File: src/rtl/pipe_hazard_ctrl.sv
// Pipeline hazard controller: load-use, FP RAW and structural stalls against one
// in-flight multi-cycle FP op (FDIV/FSQRT), branch flush, and a stall-cycle counter.
module pipe_hazard_ctrl #(
    parameter int unsigned MC_TIMEOUT = 32
) (
    input  logic        clk_i,
    input  logic        rst_ni,
    input  logic        load_use_stall_i,
    input  logic        branch_taken_i,
    input  logic        mc_start_i,
    input  logic [4:0]  mc_rd_i,
    input  logic        mc_done_i,
    input  logic [4:0]  id_fp_rs1_i,
    input  logic [4:0]  id_fp_rs2_i,
    input  logic [4:0]  id_fp_rs3_i,
    input  logic [4:0]  id_fp_rd_i,
    input  logic [3:0]  id_fp_use_i,
    input  logic        id_is_mc_i,
    output logic        pc_write_o,
    output logic        if_id_write_o,
    output logic        if_id_flush_o,
    output logic        id_ex_bubble_o,
    output logic        mc_busy_o,
    output logic        mc_timeout_o,
    output logic        mc_proto_err_o,
    output logic [15:0] stall_cycles_o
);

    typedef enum logic [1:0] {
        ST_IDLE  = 2'd0,
        ST_BUSY  = 2'd1,
        ST_ABORT = 2'd2
    } state_e;

    localparam logic [5:0] CNT_LAST = 6'(MC_TIMEOUT - 1);

    state_e      state_q, state_d;
    logic [4:0]  pend_rd_q, pend_rd_d;
    logic [5:0]  cnt_q, cnt_d;
    logic [15:0] stall_cycles_q, stall_cycles_d;
    logic        busy_s, raw_hit_s, struct_hit_s, stall_s;

    assign busy_s       = (state_q == ST_BUSY);
    // f0 is a real FP register, so no zero-register exclusion here.
    assign raw_hit_s    = busy_s & ((id_fp_use_i[0] & (id_fp_rs1_i == pend_rd_q)) |
                                    (id_fp_use_i[1] & (id_fp_rs2_i == pend_rd_q)) |
                                    (id_fp_use_i[2] & (id_fp_rs3_i == pend_rd_q)) |
                                    (id_fp_use_i[3] & (id_fp_rd_i  == pend_rd_q)));
    assign struct_hit_s = busy_s & id_is_mc_i;
    assign stall_s      = (load_use_stall_i | raw_hit_s | struct_hit_s) & ~branch_taken_i;

    // Next-state logic of the multi-cycle op tracker and the stall counter.
    always_comb begin
        state_d        = state_q;
        pend_rd_d      = pend_rd_q;
        cnt_d          = cnt_q;
        stall_cycles_d = stall_cycles_q;
        case (state_q)
            ST_IDLE, ST_ABORT: begin
                if (mc_start_i) begin
                    state_d   = ST_BUSY;
                    pend_rd_d = mc_rd_i;
                    cnt_d     = 6'd0;
                end else if (state_q == ST_ABORT) begin
                    state_d   = ST_IDLE;
                    pend_rd_d = 5'd0;
                    cnt_d     = 6'd0;
                end else begin
                    state_d   = ST_IDLE;
                end
            end
            ST_BUSY: begin
                // A write-back in the deadline cycle still completes normally.
                if (mc_done_i) begin
                    if (mc_start_i) begin
                        state_d   = ST_BUSY;
                        pend_rd_d = mc_rd_i;
                        cnt_d     = 6'd0;
                    end else begin
                        state_d   = ST_IDLE;
                    end
                end else if (cnt_q == CNT_LAST) begin
                    state_d   = ST_ABORT;
                    pend_rd_d = 5'd0;
                    cnt_d     = 6'd0;
                end else begin
                    cnt_d     = cnt_q + 6'd1;
                end
            end
            default: begin
                state_d   = ST_IDLE;
                pend_rd_d = 5'd0;
                cnt_d     = 6'd0;
            end
        endcase
        if (stall_s && (stall_cycles_q != 16'hFFFF)) begin
            stall_cycles_d = stall_cycles_q + 16'd1;
        end else begin
            stall_cycles_d = stall_cycles_q;
        end
    end

    // State registers with asynchronous active-low reset.
    always_ff @(posedge clk_i or negedge rst_ni) begin
        if (!rst_ni) begin
            state_q        <= ST_IDLE;
            pend_rd_q      <= 5'd0;
            cnt_q          <= 6'd0;
            stall_cycles_q <= 16'd0;
        end else begin
            state_q        <= state_d;
            pend_rd_q      <= pend_rd_d;
            cnt_q          <= cnt_d;
            stall_cycles_q <= stall_cycles_d;
        end
    end

    // Pipeline control; a taken branch overrides any stall and does not touch the FSM.
    always_comb begin
        if (!rst_ni) begin
            {pc_write_o, if_id_write_o, if_id_flush_o, id_ex_bubble_o} = 4'b0001;
        end else if (branch_taken_i) begin
            {pc_write_o, if_id_write_o, if_id_flush_o, id_ex_bubble_o} = 4'b1111;
        end else if (stall_s) begin
            {pc_write_o, if_id_write_o, if_id_flush_o, id_ex_bubble_o} = 4'b0001;
        end else begin
            {pc_write_o, if_id_write_o, if_id_flush_o, id_ex_bubble_o} = 4'b1100;
        end
    end

    assign mc_busy_o      = busy_s;
    assign mc_timeout_o   = (state_q == ST_ABORT);
    assign mc_proto_err_o = busy_s & mc_start_i & ~mc_done_i;
    assign stall_cycles_o = stall_cycles_q;

endmodule

File: config.mk
export PLATFORM = asap7
export DESIGN_NAME = pipe_hazard_ctrl
export DESIGN_NICKNAME = d
export VERILOG_FILES = /design/src/rtl/pipe_hazard_ctrl.sv
export SDC_FILE = /design/constraint.sdc
export NUM_CORES = 1
export LEC_CHECK = 0
export ABC_AREA = 1
export BUFFER_PORTS_ARGS = -buffer_cell BUFx2_ASAP7_75t_R
export CAP_MARGIN = 25
export CELL_PAD_IN_SITES_DETAIL_PLACEMENT = 1
export CELL_PAD_IN_SITES_GLOBAL_PLACEMENT = 1
export CORE_MARGIN = 0.75
export CORE_UTILIZATION = 41
export CORNER = TC
export DETAILED_ROUTE_END_ITERATION = 12
export PLACE_DENSITY = 0.83
export SYNTH_ARGS = -nofsm -noshare
export SYNTH_HDL_FRONTEND = slang
export SYNTH_SLANG_ARGS = --single-unit
File: constraint.sdc
# times in ps, capacitances in fF
create_clock -name clk_i -period 578 [get_ports clk_i]
set_input_delay 115.6 -clock clk_i [delete_from_list [all_inputs] [get_ports clk_i]]
set_output_delay 115.6 -clock clk_i [all_outputs]
set_load 2 [all_outputs]
==> flow_metrics.py, run 1 <==
metrics = {
    "status": {
        "status": "completed",
    },
    "sta": {
        "rsz0062_at_grt": "no",
        "worst_slew_pin_slew_ps": 170,
        "timing.hold.ws_ps": 56.8,
        "fin_ws_ps": 118,
        "period_share_pct": 79.5,
        "fin_tns_setup_ps": 0,
        "slew_headroom_pct": 46.9,
        "period_needed_ps": 460,
        "skew_ps": 5.28,
        "setup_viol": 0,
        "hold_violations": 0,
        "fmax_mhz": 2180,
        "drv_slew": 0,
    },
    "pwr": {
        "p_per_area_nw_per_um2": 4550,
        "ir_drop_mv": 1.23,
        "power.leakage_nw": 28.0,
        "p_total_uw": 182,
    },
    "clock_network": {
        "clkTransAtPathRegs_ps": 28,
        "htree_num_levels": 2,
        "post-cts-setup-buffers": 0,
        "cts_root_buf": "BUFx2",
        "cts_tree": "built",
        "clk_path_buf_depth": 2,
        "hold_buffers": 0,
        "clk_latency_ps": 51,
        "cts_buffers": 5,
        "cts.repair.resized": 0,
        "cts_num_sinks": 29,
    },
    "synth": {
        "yosys.area_share.simple_pct": 23.1,
        "syn_area_um2": 33.2,
        "yosys.area_share.xor_xnor_pct": 12.1,
        "synth_area_leaders": "DFFASRHQNx1 33%, OAI21x1 13%, XOR2x2 12%, INVx1 5.4%, NAND2x1 4.2%",
        "avgSynthCellArea_um2": 0.138,
        "synth_seq_cells": 29,
        "seq_area_frac_synth_pct": 33.1,
        "ys_warn_count": 1,
        "ys_types": 36,
        "synth-compound-area-share_pct": 21.2,
        "syn_inst": 241,
        "synth_fa_ha_area_share_pct": 0,
        "synth_comb_area_leader": "simple AND/OR/NAND/NOR gates",
        "synthFlopType": "DFFASRHQNx1",
        "synth.most_common_cell": "INVx1",
        "yosysTopAreaCell": "DFFASRHQNx1",
        "async_flop_share_pct": 100,
        "synthTopCellsByCount": "41 x INVx1, 38 x OAI21x1, 29 x DFFASRHQNx1",
        "synthDominantCellAreaShare_pct": 33.1,
    },
    "layout": {
        "fin_cells": 390,
        "multiInputGateArea_um2": 18.7,
        "final_area_um2": 39.9,
        "synthToLayoutAreaGrowth_pct": 20.2,
        "seq_area_um2": 11.0,
        "utilization_pct": 50.0,
        "n_fill_cell": 577,
        "diodes": 0,
        "drive_gt1_share_pct": 35.8,
        "num-nets-final": 359,
    },
    "die": {
        "dieArea_um2": 110,
        "start_util_pct": 41.6,
        "dieWidth_um": 10.5,
        "io_pins": 59,
        "core_um2": 79.9,
        "die_y_um": 10.5,
        "num_rows": 33,
    },
    "detailed_routing": {
        "wl_m3_um": 287,
        "wl_per_cell_um": 1.50,
        "drtPass1Iterations": 4,
        "drt_iter0_drc": 34,
        "wl_um": 585,
        "wl_m2_um": 225,
        "vias": 2280,
        "drc_errors": 0,
        "ant_nets": 0,
        "vias_per_cell": 5.85,
        "dr_wl_m4_um": 43,
    },
    "worst_setup_path": {
        "path_max_fanout": 7,
        "cp_cell_sequence": "XOR2x2 > NAND3x1 > NOR2x1 > INVx1 > NAND3x1 > OAI21x1 > AOI21x1 > NOR2x1 > BUFx2",
        "crit_path_end_kind": "output pin",
        "cp-start-kind": "flop",
        "crit_required_ps": 462,
        "critical_path.slowest_cell": "DFFASRHQNx1",
        "arrival_ps": 344,
        "crit_type": "reg -> out",
        "startpoint": "pend_rd_q[1]$_DFFE_PN0P_",
        "rr_worst_depth": 9,
        "cpPeakStageDelay_ps": 96,
        "r2r_start": "stall_cycles_o[0]$_DFFE_PN0P_",
    },
    "global_routing": {
        "grt_usage_pct": 6.90,
        "grt_max_degree": 32,
        "overflow": 0,
        "grt_pass1_vias": 2343,
        "grt_pass1_wl_um": 995,
    },
    "placed_design": {
        "dpl.cell_count": 382,
        "hpwl_um": 476,
        "dp_slack_ps": 146,
        "io_buffers": 58,
        "gp_congestion": 0.551,
        "dpl-instance-area_um2": 39.3,
    },
    "min_path": {
        "min_delay_path_depth": 1,
        "worstHoldStart": "cnt_q[5]$_DFFE_PN0P_",
        "hold_class": "reg -> reg",
    },
    "flow_run": {
        "cap_violations": 0,
    },
}
-- kinds of logic (layout without fill, tap and decap cells) --
| logic type | Yosys count | in the layout |
|---|---|---|
| flip-flops | 29 | 29 |
| buffers and inverters | 56 | 111 |
| AO/OA/AOI/OAI | 61 | 61 |
| other | 1 | 29 |
| XOR/XNOR | 25 | 25 |
| AND/OR/NAND/NOR | 69 | 69 |
-- registers in the layout (all words and copies together) (netlist names) --
register,count
pend_rd_q,5
state_q,2
stall_cycles_o,16
cnt_q,6
-- per-layer routing --
metal | global-route usage (%) | share of wire [%] | vias up
M1 | - | - | 896
M2 | 14.2 | 38 | 1257
M3 | 14.6 | 49 | 87
M4 | 1.95 | 7.4 | 40
M5 | 2.68 | 5.0 | 0
M6 | 0 | 0 | 0
M7 | 0 | 0 | -
-- area by class of cell --
cell class / instances / area share, %
clock buffers: 7 / 1.53
flip-flops and latches: 29 / 27.5
clock inverters: 1 / 0.182
multi-input cells: 155 / 46.9
tie cells: 29 / 3.18
well taps: 66 / 4.82
inverters: 45 / 5.29
repair buffers: 58 / 10.6
-- worst max-delay path: cells and delay by family, from the launching register on --
family	cells	cell delay (ps)
flops	1	96
compound gates	2	44
simple gates	4	66
xor+xnor	1	48
buf+inv	2	39
-- worst paths after layout --
check | to | slack, ps
min | cnt_q[5]$_DFFE_PN0P_ | 57
max reg2reg | stall_cycles_o[4]$_DFFE_PN0P_ | 199
max in group asynchronous | state_q[1]$_DFFE_PN0P_ | 462
min in group asynchronous | stall_cycles_o[15]$_DFFE_PN0P_ | 81
min reg2reg | cnt_q[5]$_DFFE_PN0P_ | 57
max | pc_write_o | 118
-- cells in the final DEF (no fill, tap or decap), types with 5 or more instances in the layout --
cell | netlist | routed
OAI21x1 | 38 | 38
AND2x2 | 6 | 6
INVx1 | 41 | 41
NAND2x1 | 16 | 16
OA21x2 | 5 | 5
OR3x1 | 6 | 6
NOR2x1 | 16 | 16
NAND3x1 | 7 | 7
XOR2x2 | 24 | 24
BUFx2 | 3 | 64
TIEHIx1 | 1 | 29
AO21x1 | 7 | 7
DFFASRHQNx1 | 29 | 29
-- report_power, final --
group | switching (mW) | leakage [nW] | internal (mW)
Sequential | 0.0136 | 4.38 | 0.0525
Clock | 0.0209 | 0.725 | 0.0169
Combinational | 0.0418 | 22.9 | 0.0362
Total | 0.0763 | 28.0 | 0.106
Note: power is estimated with default switching activity, not from simulation.
==> run 2, diff against run 1 <==
==> constraint.sdc (replaced) <==
# times in ps, capacitances in fF
create_clock -name clk_i -period 454 [get_ports clk_i]
set_input_delay 90.8 -clock clk_i [delete_from_list [all_inputs] [get_ports clk_i]]
set_output_delay 90.8 -clock clk_i [all_outputs]
set_load 2 [all_outputs]
==> flow_metrics.py, run 2 (synthesis gave the netlist of run 1 again) <==
metrics = {
    "pwr": {
        "p_total_uw": 229,
        "ir_drop_mv": 1.30,
        "power.leakage_nw": 28.2,
        "p_per_area_nw_per_um2": 5710,
    },
    "clock_network": {
        "htree_num_levels": 2,
        "cts.repair.resized": 0,
        "clk_path_buf_depth": 2,
        "cts_num_sinks": 29,
        "clk_latency_ps": 50,
        "hold_buffers": 0,
        "cts_root_buf": "BUFx2",
        "cts_tree": "built",
        "cts_buffers": 5,
        "clkTransAtPathRegs_ps": 26,
        "post-cts-setup-buffers": 0,
    },
    "worst_setup_path": {
        "rr_worst_depth": 8,
        "crit_family": "flip-flops",
        "cpPeakStageDelay_ps": 95,
        "critical_path.slowest_cell": "DFFASRHQNx1",
        "crit_buf_inv": 2,
        "cp-start-kind": "flop",
        "arrival_ps": 340,
        "crit_type": "reg -> out",
        "crit_required_ps": 363,
        "crit_path_end_kind": "output pin",
        "path_depth": 9,
        "cp_cell_sequence": "XOR2x2 > NAND3x1 > NOR2x1 > INVx1 > NAND3x1 > OAI21x1 > AOI21x1 > NOR2x1 > BUFx2",
        "path_max_fanout": 7,
    },
    "detailed_routing": {
        "vias_per_cell": 5.76,
        "dr_wl_m4_um": 41,
        "drtPass1Iterations": 2,
        "wl_m3_um": 300,
        "drc_errors": 0,
        "drt_iter0_drc": 26,
        "ant_nets": 0,
        "wl_m2_um": 227,
        "wl_per_cell_um": 1.53,
        "vias": 2252,
        "wl_um": 597,
    },
    "sta": {
        "period_share_pct": 95.0,
        "rsz0062_at_grt": "no",
        "hold_violations": 0,
        "skew_ps": 4.29,
        "slew_headroom_pct": 48.3,
        "drv_slew": 0,
        "fmax_mhz": 2320,
        "period_needed_ps": 431,
        "setup_viol": 0,
        "fin_tns_setup_ps": 0,
        "timing.hold.ws_ps": 58.2,
        "worst_slew_pin_slew_ps": 165,
    },
    "layout": {
        "drive_gt1_share_pct": 36.0,
        "largest_reg_flops": 16,
        "diodes": 0,
        "n_fill_cell": 573,
        "synthToLayoutAreaGrowth_pct": 20.5,
        "utilization_pct": 50.1,
        "final_common_cell": "BUFx2",
        "num-nets-final": 361,
        "final_cell_mix": "64 x BUFx2, 41 x INVx1, 38 x OAI21x1, 29 x DFFASRHQNx1, 29 x TIEHIx1",
        "final_area_um2": 40.1,
    },
    "die": {
        "num_rows": 33,
        "dieWidth_um": 10.5,
        "dieArea_um2": 110,
        "core_um2": 79.9,
        "start_util_pct": 41.6,
        "die_y_um": 10.5,
        "io_pins": 59,
    },
    "global_routing": {
        "overflow": 0,
        "grt_usage_pct": 7.03,
        "grt_pass1_wl_um": 1000,
        "grt_max_degree": 30,
        "grt_pass1_vias": 2337,
    },
    "min_path": {
        "min_delay_path_depth": 1,
        "hold_class": "reg -> reg",
    },
    "placed_design": {
        "io_buffers": 58,
        "hpwl_um": 486,
        "dpl-instance-area_um2": 39.4,
        "gp_congestion": 0.549,
    },
    "status": {
        "status": "completed",
    },
    "flow_run": {
        "cap_violations": 0,
    },
}
==> run 2: changes by cell type in the layout (fill, tap and decap cells not counted) <==
cell and change:
BUFx3 +2, INVx3 -1
==> run 2: layout make-up <==
type / instances / area [um^2] / area share [%]
multi-input cells: 155 / 18.7 / 46.8
flip-flops and latches: 29 / 11.0 / 27.4
repair buffers: 60 / 4.40 / 11.0
inverters: 45 / 2.11 / 5.28
well taps: 66 / 1.92 / 4.81
tie cells: 29 / 1.27 / 3.17
clock buffers: 7 / 0.612 / 1.53
==> run 2: path summary, 6_finish.rpt <==
path	start	slack [ps]	to
worst max-delay path	pend_rd_q[3]$_DFFE_PN0P_	23	if_id_write_o
worst min-delay path	cnt_q[5]$_DFFE_PN0P_	58	cnt_q[5]$_DFFE_PN0P_
worst max register to register	pend_rd_q[1]$_DFFE_PN0P_	104	stall_cycles_o[5]$_DFFE_PN0P_
worst min register to register	cnt_q[5]$_DFFE_PN0P_	58	cnt_q[5]$_DFFE_PN0P_
max in group asynchronous	rst_ni	360	cnt_q[5]$_DFFE_PN0P_
min in group asynchronous	rst_ni	65	stall_cycles_o[12]$_DFFE_PN0P_
==> run 2: power breakdown <==
| part | switching, mW | total [mW] | internal, mW |
|---|---|---|---|
| registers | 0.0171 | 0.0840 | 0.0669 |
| logic | 0.0531 | 0.0993 | 0.0462 |
| clock network | 0.0247 | 0.0454 | 0.0207 |
| total | 0.0949 | 0.229 | 0.134 |
==> run 2: metrics by stage <==
step,setup WS [ps],instances
2_1_floorplan,89.6,269
3_3_place_gp,73.6,384
3_5_place_dp,72.9,384
4_1_cts,18.6,391
5_1_grt,2.49,391
6_report,22.8,391
==> run 2: layer usage <==
layer  part of all wire [%]  GRT usage, %
M2                       38          14.7
M3                       50          14.7
M4                      6.9          1.87
M5                      4.5          2.87
M6                        0             0
M7                        0             0
==> run 3, diff against run 2 <==
--- a/config.mk
+++ b/config.mk
@@ -11,10 +11,11 @@
 export CELL_PAD_IN_SITES_DETAIL_PLACEMENT = 1
 export CELL_PAD_IN_SITES_GLOBAL_PLACEMENT = 1
 export CORE_MARGIN = 0.75
-export CORE_UTILIZATION = 41
+export CORE_UTILIZATION = 39
 export CORNER = TC
 export DETAILED_ROUTE_END_ITERATION = 12
 export PLACE_DENSITY = 0.83
+export SLEW_MARGIN = 40
 export SYNTH_ARGS = -nofsm -noshare
 export SYNTH_HDL_FRONTEND = slang
 export SYNTH_SLANG_ARGS = --single-unit
==> constraint.sdc (replaced) <==
# times in ps, capacitances in fF
create_clock -name clk_i -period 390 [get_ports clk_i]
set_input_delay 78 -clock clk_i [delete_from_list [all_inputs] [get_ports clk_i]]
set_output_delay 78 -clock clk_i [all_outputs]
set_load 2 [all_outputs]
==> flow_metrics.py, run 3 (synthesis gave the netlist of run 1 again) <==
metrics = {
    "die": {
        "num_rows": 33,
        "dieWidth_um": 10.7,
        "die_y_um": 10.7,
        "dieArea_um2": 115,
        "start_util_pct": 40.6,
        "io_pins": 59,
        "core_um2": 81.8,
    },
    "placed_design": {
        "dpl.cell_count": 386,
        "io_buffers": 58,
        "hpwl_um": 514,
        "gp_congestion": 0.549,
    },
    "pwr": {
        "seqPwrFrac_pct": 32.8,
        "power_frac_clock_pct": 20.4,
        "p_per_area_nw_per_um2": 6800,
        "intPower_uw": 164,
        "power.switching_uw": 117,
        "power.leakage_nw": 30.1,
        "switching_share_pct": 41.6,
        "combPwrFrac_pct": 46.8,
        "ir_drop_mv": 2.31,
        "p_total_uw": 281,
    },
    "layout": {
        "num-nets-final": 372,
        "n_fill_cell": 611,
        "utilization_pct": 50.5,
        "largest_reg_flops": 16,
        "fin_cells": 403,
        "synthToLayoutAreaGrowth_pct": 24.2,
        "final_cell_mix": "63 x BUFx2, 41 x INVx1, 38 x OAI21x1, 29 x DFFASRHQNx1, 29 x TIEHIx1",
        "final_common_cell": "BUFx2",
        "diodes": 0,
        "drive_gt1_share_pct": 38.3,
    },
    "sta": {
        "fmax_mhz": 2600,
        "hold_violations": 0,
        "drv_slew": 0,
        "worst_slew_pin_slew_ps": 94.8,
        "period_share_pct": 98.5,
        "setup_viol": 0,
        "rsz0062_at_grt": "yes",
        "skew_ps": 4.71,
        "period_needed_ps": 384,
        "slew_headroom_pct": 70.4,
    },
    "detailed_routing": {
        "ant_nets": 0,
        "drtPass1Iterations": 3,
        "wl_per_cell_um": 1.59,
        "vias_per_cell": 5.82,
        "vias": 2345,
        "drt_iter0_drc": 17,
        "wl_um": 641,
        "drc_errors": 0,
    },
    "worst_setup_path": {
        "crit_path_end_kind": "output pin",
        "crit_type": "reg -> out",
        "crit_required_ps": 312,
        "path_max_fanout": 6,
        "arrival_ps": 306,
        "cp-start-kind": "flop",
    },
    "clock_network": {
        "hold_buffers": 0,
        "clk_latency_ps": 50,
        "clk_path_buf_depth": 2,
        "htree_num_levels": 2,
        "cts_tree": "built",
        "cts_root_buf": "BUFx2",
        "cts_num_sinks": 29,
        "cts_buffers": 5,
        "clkTransAtPathRegs_ps": 28,
    },
    "global_routing": {
        "overflow": 0,
        "grt_usage_pct": 7.37,
        "grt_max_degree": 30,
        "grt_pass1_vias": 2448,
        "grt_pass1_wl_um": 1070,
    },
    "flow_run": {
        "cap_violations": 0,
    },
    "min_path": {
        "hold_class": "in -> reg",
    },
    "status": {
        "status": "completed",
    },
}
## run 3: cell count changes in the layout (fill, tap and decap cells not counted), sizes merged
| cell | before | now |
|---|---|---|
| INV | 45 | 46 |
| BUF | 67 | 78 |
## run 3: cell type report
type                    count  area (um^2)  share of cell area (%)
multi-input cells         155         18.7                    45.4
flip-flops and latches     29         11.0                    26.6
repair buffers             71         5.55                    13.5
inverters                  45         2.11                    5.12
well taps                  66         1.92                    4.66
tie cells                  29         1.27                    3.07
clock buffers               7        0.612                    1.48
clock inverters             1       0.0729                   0.177
## run 3: critical path: stages, from the launching register on
cell	delay (ps)
DFFASRHQNx1	66
BUFx6f	26
XOR2x2	35
NAND3x1	11
NOR2x1	18
INVx1	14
NAND3x1	17
OAI21x1	12
AOI21x1	18
NOR2x1	15
BUFx2	24
## run 3: metrics by stage
| step | setup slack [ps] | hold WS (ps) | TNS, ps | cell area, um^2 |
|---|---|---|---|---|
| global route | -12.2 | 49.3 | -33.6 | 41.3 |
| finish | 5.98 | 52.6 | 0 | 41.3 |
| detailed placement | 48.2 | 59.2 | 0 | 39.6 |
| global placement | 53.4 | 58.5 | 0 | 39.6 |
| floorplan | 44.3 | 56.7 | 0 | 34.5 |
| CTS | 4.49 | 50.7 | 0 | 41.0 |
## run 3: final timing paths
check                           slack (ps)                            end                          start  cells after the start
min in group asynchronous               54  stall_cycles_o[2]$_DFFE_PN0P_                         rst_ni                      2
worst min register to register          58           cnt_q[5]$_DFFE_PN0P_           cnt_q[5]$_DFFE_PN0P_                      1
worst max-delay path                     6                  if_id_write_o       pend_rd_q[0]$_DFFE_PN0P_                     10
worst min-delay path                    53         state_q[0]$_DFFE_PN0P_                     mc_start_i                      2
max in group asynchronous              306       pend_rd_q[0]$_DFFE_PN0P_                         rst_ni                      2
worst max register to register          51  stall_cycles_o[3]$_DFFE_PN0P_  stall_cycles_o[0]$_DFFE_PN0P_                      9
## run 3: timing repair
action / 4_1_cts / 5_1_grt
pin swaps: 0 / 2
setup endpoints to repair: 3 / 3
resized for setup: 0 / 1
setup buffers: 6 / 3
## run 3: power groups by stage
stage | Combinational (mW) | Clock, mW | Sequential (mW)
floorplan | 0.104 | 0 | 0.0920
global placement | 0.116 | 0 | 0.0991
detailed placement | 0.118 | 0 | 0.0996
CTS | 0.130 | 0.0578 | 0.0922
global route | 0.138 | 0.0604 | 0.0934
finish | 0.131 | 0.0574 | 0.0922
## run 3: per-layer routing
metal	GRT usage (%)	up-vias	routed length, um
M1	-	922	-
M2	15.0	1289	230
M3	15.6	101	329
M4	2.19	33	49
M5	3.10	0	32
M6	0	0	0
M7	0	-	0
